**config.mk**
```make
export PLATFORM = asap7
export DESIGN_NAME = division_unit
export DESIGN_NICKNAME = d
export VERILOG_FILES = /design/src/rtl/division_unit_pkg.sv /design/src/rtl/division_unit_step.sv /design/src/rtl/division_unit.sv
export SDC_FILE = /design/constraint.sdc
export NUM_CORES = 1
export LEC_CHECK = 0
export BUFFER_PORTS_ARGS = -buffer_cell BUFx2_ASAP7_75t_R
export CAP_MARGIN = 25
export CORE_ASPECT_RATIO = 1.1
export CORE_MARGIN = 2.5
export CORE_UTILIZATION = 55
export CORNER = TC
export CTS_BUF_LIST = BUFx4_ASAP7_75t_R
export DETAILED_ROUTE_END_ITERATION = 7
export PLACE_DENSITY = 0.75
export RECOVER_POWER = 25
export REMOVE_ABC_BUFFERS = 1
export SYNTH_ARGS = -nofsm -noshare
export SYNTH_HDL_FRONTEND = slang
export SYNTH_SLANG_ARGS = --single-unit
```
**constraint.sdc**
```tcl
# times in ps, capacitances in fF
create_clock -name CLK -period 691 [get_ports CLK]
set_input_delay 103.65 -clock CLK [delete_from_list [all_inputs] [get_ports CLK]]
set_output_delay 103.65 -clock CLK [all_outputs]
set_load 1 [all_outputs]
```
**src/rtl/division_unit_pkg.sv**
```systemverilog
// Purpose: shared encodings and sizing for the iterative RISC-V M-extension divider.
// Latency: n/a (definitions only).
// Backpressure: n/a (definitions only).
package division_unit_pkg;

    // Default operand/result width; one restoring step per bit.
    localparam int DIV_DATA_WIDTH = 32;

    // Iteration counter width: must reach DATA_WIDTH-1 with headroom.
    localparam int DIV_CNT_W = $clog2(DIV_DATA_WIDTH) + 1;

    // Operation encodings as delivered by the decoder.
    typedef enum logic [1:0] {
        OP_DIV  = 2'b00,
        OP_DIVU = 2'b01,
        OP_REM  = 2'b10,
        OP_REMU = 2'b11
    } div_op_e;

    // Controller states, kept as plain constants for legacy netlists.
    typedef logic [1:0] div_state_t;
    localparam div_state_t ST_IDLE = 2'd0;
    localparam div_state_t ST_ITER = 2'd1;
    localparam div_state_t ST_FIX  = 2'd2;
    localparam div_state_t ST_DONE = 2'd3;

    // Signed ops have OP[0] clear (DIV, REM).
    function automatic logic op_is_signed(input logic [1:0] op);
        return ~op[0];
    endfunction

    // Remainder ops have OP[1] set (REM, REMU).
    function automatic logic op_is_rem(input logic [1:0] op);
        return op[1];
    endfunction

endpackage

```
**src/rtl/division_unit_step.sv**
```systemverilog
// Purpose: one restoring-division step on magnitudes: shift {rem, quo} left, trial-subtract divisor.
// Latency: purely combinational.
// Backpressure: none; the caller decides when to register the result.
module division_step
    import division_unit_pkg::*;
#(
    parameter int DATA_WIDTH = DIV_DATA_WIDTH
) (
    input  logic [DATA_WIDTH:0]   rem_in,
    input  logic [DATA_WIDTH-1:0] quo_in,
    input  logic [DATA_WIDTH-1:0] divisor,
    output logic [DATA_WIDTH:0]   rem_out,
    output logic [DATA_WIDTH-1:0] quo_out
);

    logic [DATA_WIDTH+1:0] shifted;
    logic [DATA_WIDTH+1:0] diff;
    logic                  fits;

    // Shift in the next dividend bit, subtract, and keep the difference only when it is non-negative.
    always_comb begin
        shifted = {rem_in, quo_in[DATA_WIDTH-1]};
        diff    = shifted - {2'b00, divisor};
        fits    = ~diff[DATA_WIDTH+1];
        rem_out = fits ? diff[DATA_WIDTH:0] : shifted[DATA_WIDTH:0];
        quo_out = {quo_in[DATA_WIDTH-2:0], fits};
    end

endmodule

```
**src/rtl/division_unit.sv**
```systemverilog
// Purpose: iterative DIV/DIVU/REM/REMU for the execute stage; stalls the front end while busy.
// Latency: DATA_WIDTH+2 cycles START to RESULT_VALID (1 for div-by-zero/overflow with DIVISION_UNIT_FAST_PATH_EN).
// Backpressure: STALL_REQ held from the accepting cycle through FIX; FLUSH aborts to IDLE at the next edge.
module division_unit
    import division_unit_pkg::*;
#(
    parameter int DATA_WIDTH = DIV_DATA_WIDTH
) (
    input  logic                  CLK,
    input  logic                  RST_N,
    input  logic                  START,
    input  logic [1:0]            OP,
    input  logic [DATA_WIDTH-1:0] DIVIDEND,
    input  logic [DATA_WIDTH-1:0] DIVISOR,
    input  logic                  FLUSH,
    output logic                  STALL_REQ,
    output logic                  RESULT_VALID,
    output logic [DATA_WIDTH-1:0] RESULT
);

    localparam int                    CNT_W    = $clog2(DATA_WIDTH) + 1;
    localparam logic [CNT_W-1:0]      LAST_CNT = CNT_W'(DATA_WIDTH - 1);
    localparam logic [DATA_WIDTH-1:0] MOST_NEG = {1'b1, {(DATA_WIDTH-1){1'b0}}};
    localparam logic [DATA_WIDTH-1:0] ALL_ONES = {DATA_WIDTH{1'b1}};

    // RISC-V mandated results for the two corner cases; remainder of x/0 is x itself.
    function automatic logic [DATA_WIDTH-1:0] special_result(
        input logic                  is_rem,
        input logic                  by_zero,
        input logic [DATA_WIDTH-1:0] dvd
    );
        if (by_zero) begin
            return is_rem ? dvd : ALL_ONES;
        end
        return is_rem ? {DATA_WIDTH{1'b0}} : MOST_NEG;
    endfunction

    div_state_t            state;
    logic [CNT_W-1:0]      cnt;
    logic [DATA_WIDTH:0]   rem;
    logic [DATA_WIDTH-1:0] quo;
    logic [DATA_WIDTH-1:0] dvs;
    logic [DATA_WIDTH-1:0] dvd_raw;
    logic [DATA_WIDTH-1:0] result_q;
    logic [1:0]            op_q;
    logic                  neg_quo;
    logic                  neg_rem;
    logic                  zero_q;
    logic                  ovf_q;

    logic                  in_signed;
    logic                  a_neg;
    logic                  b_neg;
    logic [DATA_WIDTH-1:0] a_abs;
    logic [DATA_WIDTH-1:0] b_abs;
    logic                  in_zero;
    logic                  in_ovf;

    logic [DATA_WIDTH:0]   rem_nxt;
    logic [DATA_WIDTH-1:0] quo_nxt;
    logic [DATA_WIDTH-1:0] quo_fix;
    logic [DATA_WIDTH-1:0] rem_fix;
    logic [DATA_WIDTH-1:0] fix_res;

    // Operand decode: magnitudes for the unsigned core; abs(most-negative) wraps to 2^(W-1) as intended.
    always_comb begin
        in_signed = op_is_signed(OP);
        a_neg     = in_signed & DIVIDEND[DATA_WIDTH-1];
        b_neg     = in_signed & DIVISOR[DATA_WIDTH-1];
        a_abs     = a_neg ? -DIVIDEND : DIVIDEND;
        b_abs     = b_neg ? -DIVISOR  : DIVISOR;
        in_zero   = (DIVISOR == '0);
        in_ovf    = in_signed & (DIVIDEND == MOST_NEG) & (DIVISOR == ALL_ONES);
    end

    division_step #(
        .DATA_WIDTH (DATA_WIDTH)
    ) u_step (
        .rem_in  (rem),
        .quo_in  (quo),
        .divisor (dvs),
        .rem_out (rem_nxt),
        .quo_out (quo_nxt)
    );

    // Sign correction of the magnitude result, with the corner cases overriding it.
    always_comb begin
        quo_fix = neg_quo ? -quo : quo;
        rem_fix = neg_rem ? -rem[DATA_WIDTH-1:0] : rem[DATA_WIDTH-1:0];
        if (zero_q || ovf_q) begin
            fix_res = special_result(op_is_rem(op_q), zero_q, dvd_raw);
        end else begin
            fix_res = op_is_rem(op_q) ? rem_fix : quo_fix;
        end
    end

    // Controller and datapath registers; FLUSH abandons work but leaves RESULT alone.
    always_ff @(posedge CLK) begin
        if (!RST_N) begin
            state    <= ST_IDLE;
            cnt      <= '0;
            rem      <= '0;
            quo      <= '0;
            dvs      <= '0;
            dvd_raw  <= '0;
            op_q     <= '0;
            neg_quo  <= 1'b0;
            neg_rem  <= 1'b0;
            zero_q   <= 1'b0;
            ovf_q    <= 1'b0;
            result_q <= '0;
        end else if (FLUSH) begin
            state <= ST_IDLE;
            cnt   <= '0;
        end else begin
            case (state)
                ST_IDLE: begin
                    if (START) begin
                        op_q    <= OP;
                        neg_quo <= a_neg ^ b_neg;
                        neg_rem <= a_neg;
                        zero_q  <= in_zero;
                        ovf_q   <= in_ovf;
                        dvd_raw <= DIVIDEND;
                        dvs     <= b_abs;
                        quo     <= a_abs;
                        rem     <= '0;
                        cnt     <= '0;
`ifdef DIVISION_UNIT_FAST_PATH_EN
                        if (in_zero || in_ovf) begin
                            result_q <= special_result(op_is_rem(OP), in_zero, DIVIDEND);
                            state    <= ST_DONE;
                        end else begin
                            state <= ST_ITER;
                        end
`else
                        state <= ST_ITER;
`endif
                    end
                end
                ST_ITER: begin
                    rem <= rem_nxt;
                    quo <= quo_nxt;
                    cnt <= cnt + 1'b1;
                    if (cnt == LAST_CNT) begin
                        state <= ST_FIX;
                    end
                end
                ST_FIX: begin
                    result_q <= fix_res;
                    state    <= ST_DONE;
                end
                ST_DONE: begin
                    state <= ST_IDLE;
                end
                default: begin
                    state <= ST_IDLE;
                end
            endcase
        end
    end

    // Stall is raised combinationally on acceptance and released in DONE so the instruction can retire.
    always_comb begin
        STALL_REQ    = ((state == ST_IDLE) & START & ~FLUSH & RST_N)
                     | (state == ST_ITER)
                     | (state == ST_FIX);
        RESULT_VALID = (state == ST_DONE);
        RESULT       = result_q;
    end

endmodule

```
* Yosys cells after proc, flatten, opt, wreduce, memory -nomap -nowiden
Index checks and enable logic that the tools add are counted. Widths: inputs -> output; s select.
Cells by class: $add $sub $neg 6, bitwise gates (word level) 14, equality and inequality tests 8, muxes and demuxes 22, reductions and logical operators 10
Operator list (count):
- $mux 32 | 11
- $neg 32->32 | 4
- $mux 33 | 2
- $pmux 33 s2 | 1
- $eq 32x32->1 const B | 2
- $pmux 32 s2 | 1
- $sub 34x32->34 | 1
- $logic_not 32->1 | 1
- $pmux 6 s2 | 1
- $pmux 2 s4 | 1
- $and 1x1->1 | 7
- $add 6x1->6 const B | 1
- $eq 6x5->1 const B | 1
- $mux 6 | 1
- $reduce_and 2->1 | 3
- $reduce_and 3->1 | 2
- $eq 2x2->1 const B | 2
- $mux 2 | 2
- $ne 2x2->1 const B | 2
- $not 1->1 | 4
- $eq 2x1->1 const B | 1
- $logic_not 2->1 | 1
- $mux 1 | 2
- $or 1x1->1 | 2
- 4 further kinds | 4
Storage, ports and cells: output and inout bits 34, bits in registers 175, logic and storage cells 72

* Depth between registers and ports, before layout
Gate-level depths: netlist (run 1).
depth after elaboration 6, gate-level depth with buffers 13

* By module
Synthesis (run 1) repeated with hierarchy kept, for this count alone.
Second synthesis, totals: cells, all modules 1940, area total of the unflattened synthesis 226.821 µm²
Modules (own cells, without submodules):
- division_unit | times used 1, seq. area each 50.738 µm², cells an instance 1440, area each 171.738 µm²
- division_step | times used 1, seq. area each 0.000 µm², cells an instance 500, area each 55.083 µm²

* Least setup slack after synthesis (run 1)
No wires, ideal clock.
path kind input port to flip-flop, start point in DIVISOR[4], end point reg dvs[26], path slack 190.3 ps, stages 10, setup time 6.8 ps, data arrival time 493.9 ps, data required time 684.2 ps, cells stage by stage OR5x1 > OR5x1 > OR3x1 > OR4x1 > OR3x1 > OR2x2 > OR3x1 > NAND2x1 > XNOR2x2 > OA211x2
Between the ends: longest elaborated chain between the ends 2
RTL lines:
- start: declaration | line division_unit.sv:14 | input logic [DATA_WIDTH-1:0] DIVISOR,
- $neg 32->32 | line division_unit.sv:71 | b_abs = b_neg ? -DIVISOR : DIVISOR;
- $mux 32 | line division_unit.sv:71
- end signal: assignment | line division_unit.sv:125 | dvs <= b_abs;
- end: declaration | line division_unit.sv:42 | logic [DATA_WIDTH-1:0] dvs;
No other way between the ends. A chain may end at the register's enable or synchronous reset.

* Worst setup path after layout (run 1)
start point reg rem[5], end point reg rem[12]
Between the ends: longest elaborated chain between the ends 3
RTL lines:
- start: declaration | line division_unit.sv:40 | logic [DATA_WIDTH:0] rem;
- start signal: assignment | line division_unit.sv:142 | rem <= rem_nxt;
- $sub 34x32->34 | line division_unit_step.sv:23 | diff = shifted - {2'b00, divisor};
- $mux 33 | line division_unit_step.sv:25 | rem_out = fits ? diff[DATA_WIDTH:0] : shifted[DATA_WIDTH:0];
- $pmux 33 s2 | line division_unit.sv:116 | case (state)
No other way between the ends.

==> flow_metrics.env, run 1 <==
export IMPL_grt_pass1_wl_um=7060
export IMPL_vias_per_cell=8.51
export IMPL_nFillCells=1899
export IMPL_synth_async_reset_ratio_pct=0
export IMPL_outcome="complete, but fails checks"
export IMPL_row_count=72
export IMPL_timing_hold_worst_class="in2reg"
export IMPL_io_pins=104
export IMPL_maximum_number_of_pins_on_one_net_before_global_route_repair=137
export IMPL_ys_warn_count=1
export IMPL_pwr_density_cell_mw_per_mm2=3420
export IMPL_postCtsHoldBufs=0
export IMPL_yosys_cell_types_count=40
export IMPL_top_post_synthesis_cells_by_area="DFFHQNx1_ASAP7_75t_R 26%, XNOR2x2_ASAP7_75t_R 10%, OA211x2_ASAP7_75t_R 8.3%"
export IMPL_count_of_input_and_output_buffers=103
export IMPL_layout_drive_gt1_share_pct=41.8
export IMPL_cts_num_sinks=174
export IMPL_die_area_um2=575
export IMPL_clk_latency_ps=84
export IMPL_synth_sequential_area_ratio_pct=25.6
export IMPL_root_buffer_selected_by_cts="BUFx4_ASAP7_75t_R"
export IMPL_tritoncts_num_buffers=17
export IMPL_critical_path_slowest_stage_cell="XNOR2x2_ASAP7_75t_R"
export IMPL_cts_clk_slew_worst_paths_ps=34
export IMPL_vdd_ir_drop_worst_v=0.00144
export IMPL_nNetsFinal=1692
export IMPL_critical_path_cell_chain="INVx1, AO22x1, AO222x2, AO21x1, AO32x1, OR4x1, XNOR2x2, AND3x1, XNOR2x2, AO32x1"
export IMPL_synth_ff_latch_count=174
export IMPL_slew_violations=171
export IMPL_die_w_um=23.1
export IMPL_postRouteWirelength_um=4640
export IMPL_crit_required_ps=767
export IMPL_unrepaired_setup_endpoints_after_global_routing="no"
export IMPL_cell_area_after_layout_um2=207
export IMPL_tritoncts="done"
export IMPL_synth_avg_cell_area_um2=0.124
export IMPL_finalCritPeriodShare_pct=79.4
export IMPL_wl_m2_um=1690
export IMPL_wl_m3_um=2270
export IMPL_netlist_top_cells_count="174 x DFFHQNx1_ASAP7_75t_R, 141 x OA211x2_ASAP7_75t_R, 130 x AO21x1_ASAP7_75t_R, 125 x XNOR2x2_ASAP7_75t_R, 121 x NAND2x1_ASAP7_75t_R"
export IMPL_synthToLayoutAreaGrowth_pct=4.40
export IMPL_tightest_slew_ps=478
export IMPL_antenna_left=0
export IMPL_placed_cell_area_um2=203
export IMPL_post_cts_repair_setup_buffers=0
export IMPL_finalSetupViolations=0
export IMPL_ctsHtreeMaxLevel=4
export IMPL_cpPeakStageDelay_ps=96
export IMPL_most_instantiated_library_cell_after_synthesis="DFFHQNx1_ASAP7_75t_R"
export IMPL_dp_hpwl_um=3430
export IMPL_grt_util_all_layers_pct=9.47
export IMPL_area_sequential_um2=50.7
export IMPL_syn_instance_count=1595
export IMPL_antenna_diode_count=0
export IMPL_max_cap_viol_count=0
export IMPL_max_slew_margin_rel_pct=-49.3
export IMPL_postSynth_topFlopCell="DFFHQNx1_ASAP7_75t_R"
export IMPL_grt_pass1_vias=13300
export IMPL_global_route_overflow_total=0
export IMPL_time_the_worst_path_needs_with_i_o_delays_and_setup_ps=548
export IMPL_cts_buffer_depth=2
export IMPL_p_leak_uw=0.195
export IMPL_worstPathArrival_ps=625
export IMPL_fp_coreArea_um2=351
export IMPL_vias=15100
export IMPL_post_cts_resized_instances=0
export IMPL_post_dr_wirelength_cell_um=2.61
export IMPL_violations="max-slew violations"
export IMPL_gpl_final_weighted_congestion=0.611
export IMPL_critical_path_endpoint_type="register"
export IMPL_drt_first_pass_iters=4
export IMPL_starting_density_of_the_core_pct=56.5
export IMPL_hold_ws_ps=35.6
export IMPL_final_util_pct=58.9
export IMPL_fin_skew_ps=8.48
export IMPL_multi_input_comb_area_um2=134
export IMPL_worst_setup_path_type="reg2reg"
export IMPL_die_y_um=24.9
export IMPL_detailedRoute_firstIterationViolations=309
export IMPL_synth_top_cell_area_share_pct=25.6
export IMPL_synthDominantAreaCellType="DFFHQNx1_ASAP7_75t_R"
export IMPL_critical_path_max_fanout=38
export IMPL_timing_hold_violations_final=0
export IMPL_m4RoutedLength_um=533
export IMPL_syn_cell_area_um2=198
export IMPL_drc_errors=0
export IMPL_critPathLaunchType="register"
export IMPL_achievable_frequency_mhz=1820
## final cells by class
class,count,share of cell area [%]
Clock inverter,15,0.967
Inverter,114,2.43
Multi-Input combinational cell,1198,64.9
Tap cell,144,2.03
Sequential cell,174,24.6
Timing Repair Buffer,116,4.25
Clock buffer,17,0.840
## registers in the layout (all words and copies together) (netlist names)
name	count
RESULT	32
cnt	6
dvd_raw	32
dvs	32
neg_quo	1
neg_rem	1
op_q	1
ovf_q	1
quo	32
rem	33
state	2
zero_q	1
## stage by stage
step	cells	total power, µW	setup slack [ps]	setup TNS [ps]
finish	1778	708	143	0
global route	1778	727	130	0
CTS	1778	707	150	0
detailed placement	1746	542	146	0
global placement	1746	541	149	0
floorplan	1486	508	-45.4	-1319
## kinds of logic (layout without fill, tap and decap cells)
| logic type | count (synthesis) | in the layout | synth area share [%] |
|---|---|---|---|
| fa+ha+maj | 20 | 20 | 1.36 |
| flops | 174 | 174 | 25.6 |
| xor+xnor | 172 | 172 | 14.0 |
| buf+inv | 223 | 262 | 6.58 |
| simple gates | 504 | 504 | 23.3 |
| compound gates | 502 | 502 | 29.2 |
## layout by cell type, fill, tap and decap left out, types with 42 or more instances in the layout
cell type and count:
OR3x1_ASAP7_75t_R 87, AO21x1_ASAP7_75t_R 130, DFFHQNx1_ASAP7_75t_R 174, INVx1_ASAP7_75t_R 112, AND3x1_ASAP7_75t_R 71, NAND2x1_ASAP7_75t_R 121, BUFx2_ASAP7_75t_R 106, OA21x2_ASAP7_75t_R 56
XNOR2x2_ASAP7_75t_R 125, AND2x2_ASAP7_75t_R 107, OA211x2_ASAP7_75t_R 141, XOR2x2_ASAP7_75t_R 42, AO32x1_ASAP7_75t_R 42
## metal layers
metal	track usage, %	up-vias	part of all wire, %
M5	2.48	0	3.1
M3	19.3	1041	49
M6	0	0	0
M1	-	5768	-
M2	21.8	8215	36
M4	2.29	108	11
M7	0	-	0
## report_power, final
| group | internal, µW | switching, µW |
|---|---|---|
| clock | 55.9 | 120 |
| combinational | 104 | 95.6 |
| sequential | 314 | 18.8 |
## worst max-delay path: cells and delay by family (launching register included)
family	cells	cell delay, ps
compound gates	5	185
xor+xnor	2	131
simple gates	2	94
flops	1	89
buf+inv	1	38
## worst paths after layout
kind	cells after the start	from	end	slack, ps
min reg2reg	1	quo[16]$_SDFFE_PN0P_	quo[16]$_SDFFE_PN0P_	68
min	2	FLUSH	cnt[3]$_SDFFE_PP0P_	36
max reg2reg	10	rem[5]$_SDFFE_PN0P_	rem[12]$_SDFFE_PN0P_	143
max	10	rem[5]$_SDFFE_PN0P_	rem[12]$_SDFFE_PN0P_	143
Power figures use the tool's default switching activity.
==> run 2: changes to the inputs <==
- clock period: 691 -> 520 ps (I/O delays scaled with it)
==> flow_metrics.env, run 2 (synthesized netlist as in run 1, its figures left out) <==
export IMPL_fp_coreArea_um2=351
export IMPL_grt_util_all_layers_pct=9.81
export IMPL_critical_path_cell_chain="BUFx3, AND5x1, AND3x1, AND5x1, AND4x1, AO21x1, AND2x2, XNOR2x2, OA211x2, OR3x1, OA211x2"
export IMPL_worstHoldPathCells=2
export IMPL_power_switching_share_pct=32.3
export IMPL_post_cts_resized_instances=0
export IMPL_pwr_density_cell_mw_per_mm2=4450
export IMPL_antenna_left=0
export IMPL_drt_first_pass_iters=4
export IMPL_power_switching_uw=300
export IMPL_holdCritStartpoint="FLUSH"
export IMPL_intPower_uw=627
export IMPL_setup_total_negative_slack_ps=0
export IMPL_postRouteWirelength_um=4790
export IMPL_grt_pass1_wl_um=7310
export IMPL_tritoncts_num_buffers=17
export IMPL_cts_buffer_depth=2
export IMPL_largest_register_ffs=33
export IMPL_root_buffer_selected_by_cts="BUFx4_ASAP7_75t_R"
export IMPL_row_count=72
export IMPL_timing_hold_violations_final=0
export IMPL_detailedRoute_firstIterationViolations=421
export IMPL_worst_setup_path_type="reg2reg"
export IMPL_cpPeakStageDelay_ps=78
export IMPL_achievable_frequency_mhz=2060
export IMPL_commonest_non_fill_non_tap_cell_in_the_layout="DFFHQNx1_ASAP7_75t_R"
export IMPL_layout_drive_gt1_share_pct=42.9
export IMPL_worstReg2RegStart="rem[3]$_SDFFE_PN0P_"
export IMPL_seq_power_share_pct=47.6
export IMPL_timing_critical_path_buf_inv=1
export IMPL_place_inst=1777
export IMPL_r2r_setup_slack_ps=34
export IMPL_dp_hpwl_um=3590
export IMPL_nFillCells=1914
export IMPL_nNetsFinal=1723
export IMPL_area_sequential_um2=50.7
export IMPL_cts_clk_slew_worst_paths_ps=27
export IMPL_grt_pass1_vias=13600
export IMPL_multi_input_comb_area_um2=134
export IMPL_critical_path_max_fanout=6
export IMPL_tightest_slew_ps=246
export IMPL_unrepaired_setup_endpoints_after_global_routing="no"
export IMPL_io_pins=104
export IMPL_power_frac_comb_pct=28.9
export IMPL_vdd_ir_drop_worst_v=0.00160
export IMPL_drc_errors=0
export IMPL_max_slew_margin_rel_pct=23.0
export IMPL_time_the_worst_path_needs_with_i_o_delays_and_setup_ps=486
export IMPL_finalCritPeriodShare_pct=93.5
export IMPL_starting_density_of_the_core_pct=56.5
export IMPL_final_cell_mix="174 x DFFHQNx1_ASAP7_75t_R, 141 x OA211x2_ASAP7_75t_R, 130 x AO21x1_ASAP7_75t_R"
export IMPL_ctsHtreeMaxLevel=4
export IMPL_worstHoldEndpoint="cnt[3]$_SDFFE_PP0P_"
export IMPL_fin_skew_ps=6.77
export IMPL_critical_path_slowest_stage_cell="DFFHQNx1_ASAP7_75t_R"
export IMPL_postCtsHoldBufs=0
export IMPL_post_cts_repair_setup_buffers=0
export IMPL_r2r_end="RESULT[19]$_SDFFE_PN0P_"
export IMPL_die_w_um=23.1
export IMPL_die_y_um=24.9
export IMPL_finalSetupViolations=0
export IMPL_outcome="finished, final reports clean"
export IMPL_critPathLaunchType="register"
export IMPL_antenna_diode_count=0
export IMPL_vias_per_cell=8.47
export IMPL_final_cells=1807
export IMPL_gpl_final_weighted_congestion=0.597
export IMPL_critical_path_endpoint_type="register"
export IMPL_critPathTopFamily="simple AND/OR/NAND/NOR gates"
export IMPL_r2r_cells=11
export IMPL_slew_violations=0
export IMPL_vias=15300
export IMPL_maximum_number_of_pins_on_one_net_before_global_route_repair=76
export IMPL_crit_required_ps=596
export IMPL_top_register="rem"
export IMPL_worstPathArrival_ps=562
export IMPL_tritoncts="done"
export IMPL_die_area_um2=575
export IMPL_clk_latency_ps=82
export IMPL_count_of_input_and_output_buffers=103
export IMPL_cts_num_sinks=174
export IMPL_post_dr_wirelength_cell_um=2.65
export IMPL_hold_ws_ps=16.0
export IMPL_timing_hold_worst_class="in2reg"
export IMPL_max_cap_viol_count=0
export IMPL_share_clk_of_total_power_pct=23.5
export IMPL_synthToLayoutAreaGrowth_pct=5.32
export IMPL_p_leak_uw=0.200
export IMPL_global_route_overflow_total=0
## run 2: metrics by stage
stage	util, %	setup slack (ps)	instance area, µm²	total power, µW
after CTS	59.5	35.5	209	926
final	59.5	33.8	208	927
after global placement	58.7	19.6	206	721
after floorplan	-	-216	190	676
after detailed placement	58.7	15.0	206	723
after global routing	59.5	20.2	208	951
## run 2: area by class of cell
type / instances / area share (%)
inverters: 114 / 2.41
clock inverters: 12 / 0.441
clock buffers: 18 / 0.881
flip-flops and latches: 174 / 24.3
multi-input cells: 1198 / 64.4
repair buffers: 147 / 5.55
well taps: 144 / 2.01
## run 2: worst max path at each step
stage | from | endpoint | slack [ps] | cells past startpoint
CTS | rem[3]$_SDFFE_PN0P_ | RESULT[19]$_SDFFE_PN0P_ | 36 | 11
global route | dvs[0]$_SDFFE_PN0P_ | rem[3]$_SDFFE_PN0P_ | 20 | 12
detailed placement | DIVISOR[3] | dvs[26]$_SDFFE_PN0P_ | 15 | 11
floorplan | state[0]$_SDFFE_PP0P_ | op_q[1]$_SDFFE_PN0P_ | -216 | 5
finish | rem[3]$_SDFFE_PN0P_ | RESULT[19]$_SDFFE_PN0P_ | 34 | 11
global placement | DIVISOR[3] | dvs[26]$_SDFFE_PN0P_ | 20 | 11
## run 2: worst register-to-register path, stage by stage (launching register included)
cell,delay (ps)
DFFHQNx1_ASAP7_75t_R,78
BUFx3_ASAP7_75t_R,31
AND5x1_ASAP7_75t_R,56
AND3x1_ASAP7_75t_R,39
AND5x1_ASAP7_75t_R,49
AND4x1_ASAP7_75t_R,38
AO21x1_ASAP7_75t_R,36
AND2x2_ASAP7_75t_R,27
XNOR2x2_ASAP7_75t_R,34
OA211x2_ASAP7_75t_R,30
OR3x1_ASAP7_75t_R,29
OA211x2_ASAP7_75t_R,36
## run 2: power by group through the flow
stage	clock, µW	sequential [µW]	combinational (µW)
after floorplan	0	460	216
after global placement	0	458	264
after detailed placement	0	458	266
after CTS	218	441	266
after global routing	230	443	278
final	217	441	268
## run 2: per-layer routing
layer / track usage (%) / wire length (µm) / up-vias
M1: - / - / 5828
M4: 2.50 / 536 / 91
M7: 0 / 0 / -
M2: 22.3 / 1770 / 8414
M6: 0 / 0 / 0
M5: 2.59 / 143 / 2
M3: 20.0 / 2340 / 974
==> run 3: changes to the inputs <==
- ABC_AREA: default -> 1
- CELL_PAD_IN_SITES_DETAIL_PLACEMENT: default -> 2
- CELL_PAD_IN_SITES_GLOBAL_PLACEMENT: default -> 2
- CORE_MARGIN: 2.5 -> 1
- CORE_UTILIZATION: 55 -> 40
- PLACE_DENSITY: 0.75 -> 0.84
==> flow_metrics.env, run 3 <==
export IMPL_netlist_top_cells_count="268 x AOI21x1_ASAP7_75t_R, 257 x NAND2x1_ASAP7_75t_R, 243 x AO21x1_ASAP7_75t_R, 242 x INVx1_ASAP7_75t_R, 174 x DFFHQNx1_ASAP7_75t_R"
export IMPL_post_cts_repair_setup_buffers=0
export IMPL_finalCritPeriodShare_pct=91.0
export IMPL_global_route_overflow_total=0
export IMPL_row_count=92
export IMPL_r2r_cells=15
export IMPL_synth_ff_latch_count=174
export IMPL_pwr_density_cell_mw_per_mm2=4240
export IMPL_tightest_slew_ps=461
export IMPL_commonest_non_fill_non_tap_cell_in_the_layout="AOI21x1_ASAP7_75t_R"
export IMPL_clk_latency_ps=83
export IMPL_max_cap_viol_count=0
export IMPL_post_dr_wirelength_cell_um=2.76
export IMPL_outcome="complete, but fails checks"
export IMPL_timing_critical_path_from="quo[31]$_SDFFE_PN0P_"
export IMPL_ctsHtreeMaxLevel=4
export IMPL_power_switching_uw=382
export IMPL_postCtsHoldBufs=0
export IMPL_antenna_left=0
export IMPL_multi_input_comb_area_um2=158
export IMPL_critPathLaunchType="register"
export IMPL_gpl_final_weighted_congestion=0.590
export IMPL_io_pins=104
export IMPL_nFillCells=3748
export IMPL_violations="max-slew violations"
export IMPL_fp_coreArea_um2=566
export IMPL_placed_cell_area_um2=238
export IMPL_post_cts_resized_instances=0
export IMPL_critical_path_depth=15
export IMPL_drt_first_pass_iters=4
export IMPL_postSynth_topFlopCell="DFFHQNx1_ASAP7_75t_R"
export IMPL_timing_hold_worst_class="in2reg"
export IMPL_cts_num_sinks=174
export IMPL_antenna_diode_count=0
export IMPL_synth_async_reset_ratio_pct=0
export IMPL_crit_path_frequent_cell="OAI21x1_ASAP7_75t_R"
export IMPL_drc_errors=0
export IMPL_tritoncts="done"
export IMPL_area_sequential_um2=50.8
export IMPL_seq_power_share_pct=43.1
export IMPL_share_clk_of_total_power_pct=22.5
export IMPL_grt_pass1_wl_um=9690
export IMPL_vdd_ir_drop_worst_v=0.00149
export IMPL_syn_instance_count=2050
export IMPL_time_the_worst_path_needs_with_i_o_delays_and_setup_ps=473
export IMPL_cpPeakStageDelay_ps=70
export IMPL_most_instantiated_library_cell_after_synthesis="AOI21x1_ASAP7_75t_R"
export IMPL_p_leak_uw=0.224
export IMPL_synth_sequential_area_ratio_pct=22.1
export IMPL_maximum_number_of_pins_on_one_net_before_global_route_repair=41
export IMPL_slew_violations=41
export IMPL_fin_skew_ps=6.85
export IMPL_achievable_frequency_mhz=2110
export IMPL_timing_critical_path_buf_inv=3
export IMPL_timing_hold_violations_final=0
export IMPL_detailedRoute_firstIterationViolations=250
export IMPL_r2r_setup_slack_ps=47
export IMPL_root_buffer_selected_by_cts="BUFx4_ASAP7_75t_R"
export IMPL_vias=17800
export IMPL_cts_buffer_depth=2
export IMPL_critPathTopFamily="compound AO/OA/AOI/OAI gates"
export IMPL_critical_path_endpoint_type="register"
export IMPL_endpoint="rem[13]$_SDFFE_PN0P_"
export IMPL_power_frac_comb_pct=34.4
export IMPL_die_y_um=27.1
export IMPL_yosys_cell_types_count=41
export IMPL_grt_pass1_vias=17600
export IMPL_dp_hpwl_um=5070
export IMPL_final_cells=2301
export IMPL_top_register="rem"
export IMPL_syn_cell_area_um2=229
export IMPL_final_cell_mix="268 x AOI21x1_ASAP7_75t_R, 257 x NAND2x1_ASAP7_75t_R, 243 x AO21x1_ASAP7_75t_R"
export IMPL_top_post_synthesis_cells_by_area="DFFHQNx1_ASAP7_75t_R 22%, AOI21x1_ASAP7_75t_R 14%, NAND2x1_ASAP7_75t_R 9.8%"
export IMPL_synthDominantAreaCellType="DFFHQNx1_ASAP7_75t_R"
export IMPL_max_slew_margin_rel_pct=-44.1
export IMPL_critical_path_slowest_stage_cell="DFFHQNx1_ASAP7_75t_R"
export IMPL_intPower_uw=637
export IMPL_synth_avg_cell_area_um2=0.112
export IMPL_starting_density_of_the_core_pct=40.5
export IMPL_count_of_input_and_output_buffers=103
export IMPL_die_w_um=24.8
export IMPL_ys_warn_count=1
export IMPL_power_switching_share_pct=37.5
export IMPL_vias_per_cell=7.73
export IMPL_worstPathArrival_ps=548
export IMPL_unrepaired_setup_endpoints_after_global_routing="no"
export IMPL_worstReg2RegStart="quo[31]$_SDFFE_PN0P_"
export IMPL_place_inst=2270
export IMPL_die_area_um2=673
export IMPL_nNetsFinal=2176
export IMPL_tritoncts_num_buffers=17
export IMPL_finalSetupViolations=0
export IMPL_cts_clk_slew_worst_paths_ps=30
export IMPL_synth_top_cell_area_share_pct=22.1
export IMPL_layout_drive_gt1_share_pct=23.8
export IMPL_setup_total_negative_slack_ps=0
export IMPL_cell_area_after_layout_um2=240
export IMPL_crit_required_ps=594
export IMPL_critical_path_cell_chain="INVx1, NOR2x1, FAx1, INVx1, NOR2x1, OAI21x1, OAI21x1, AOI21x1, OAI21x1, OAI21x1, NAND2x2, BUFx6f, AOI21x1, NAND2x1, AOI21x1"
export IMPL_critical_path_max_fanout=12
export IMPL_worst_setup_path_type="reg2reg"
export IMPL_r2r_end="rem[13]$_SDFFE_PN0P_"
export IMPL_largest_register_ffs=33
export IMPL_postRouteWirelength_um=6340
export IMPL_synthToLayoutAreaGrowth_pct=4.94
export IMPL_grt_util_all_layers_pct=11.4
==> run 3: cell count changes after synthesis, sizes merged, moves of 24 or more <==
cell   delta
XNOR2   -106
AO32     -40
XOR2     +49
AO21    +113
NOR2    +107
OR2      -26
AOI21   +237
OR3      -62
OAI21   +104
NAND2   +144
OA211   -133
INV     +139
AO221    -24
==> run 3: kinds of logic after synthesis <==
| family | count (synthesis) | synth area share (%) |
|---|---|---|
| fa+ha+maj | 2 | 0.146 |
| simple gates | 667 | 27.0 |
| compound gates | 730 | 33.9 |
| xor+xnor | 115 | 8.07 |
| flops | 174 | 22.1 |
| buf+inv | 362 | 8.76 |
==> run 3: how the worst min path moves through the flow <==
stage / to / depth (start not counted) / slack, ps / startpoint
after detailed placement: dvd_raw[11]$_SDFFE_PN0P_ / 1 / 52 / dvd_raw[11]$_SDFFE_PN0P_
after global routing: op_q[1]$_SDFFE_PN0P_ / 2 / 6 / OP[1]
after CTS: op_q[1]$_SDFFE_PN0P_ / 2 / 9 / OP[1]
final: op_q[1]$_SDFFE_PN0P_ / 2 / 14 / OP[1]
after floorplan: dvd_raw[5]$_SDFFE_PN0P_ / 1 / 50 / dvd_raw[5]$_SDFFE_PN0P_
after global placement: dvd_raw[21]$_SDFFE_PN0P_ / 1 / 51 / dvd_raw[21]$_SDFFE_PN0P_
==> run 3: area by class of cell <==
type / count / share of cell area [%]
multi-input cells: 1514 / 65.8
flip-flops and latches: 174 / 21.1
repair buffers: 145 / 4.82
inverters: 253 / 4.69
well taps: 184 / 2.23
clock buffers: 17 / 0.722
clock inverters: 14 / 0.582
==> run 3: through the flow <==
stage	power [µW]	hold slack (ps)	util, %	worst slack [ps]
6_report	1020	14.2	42.5	46.8
5_1_grt	1050	5.91	42.5	27.2
4_1_cts	1020	8.60	42.5	54.6
3_5_place_dp	807	52.2	42.0	61.6
3_3_place_gp	802	51.3	42.0	74.8
2_1_floorplan	750	50.5	-	-317
==> run 3: layer usage <==
layer  share of wire, %  up-vias  routed length [µm]  global-route usage [%]
M5                  2.2        0                 142                    2.31
M4                  4.4      108                 281                    1.33
M1                    -     6865                   -                       -
M2                   39    10200                2450                    24.8
M3                   55      589                3460                    26.2
M6                    0        0                   0                       0
M7                    0        -                   0                       0
==> run 3: power by group through the flow <==
stage | logic (µW) | registers (µW) | clock network [µW]
finish | 350 | 440 | 229
floorplan | 294 | 456 | 0
global route | 366 | 441 | 243
global placement | 345 | 457 | 0
detailed placement | 350 | 457 | 0
CTS | 351 | 440 | 232
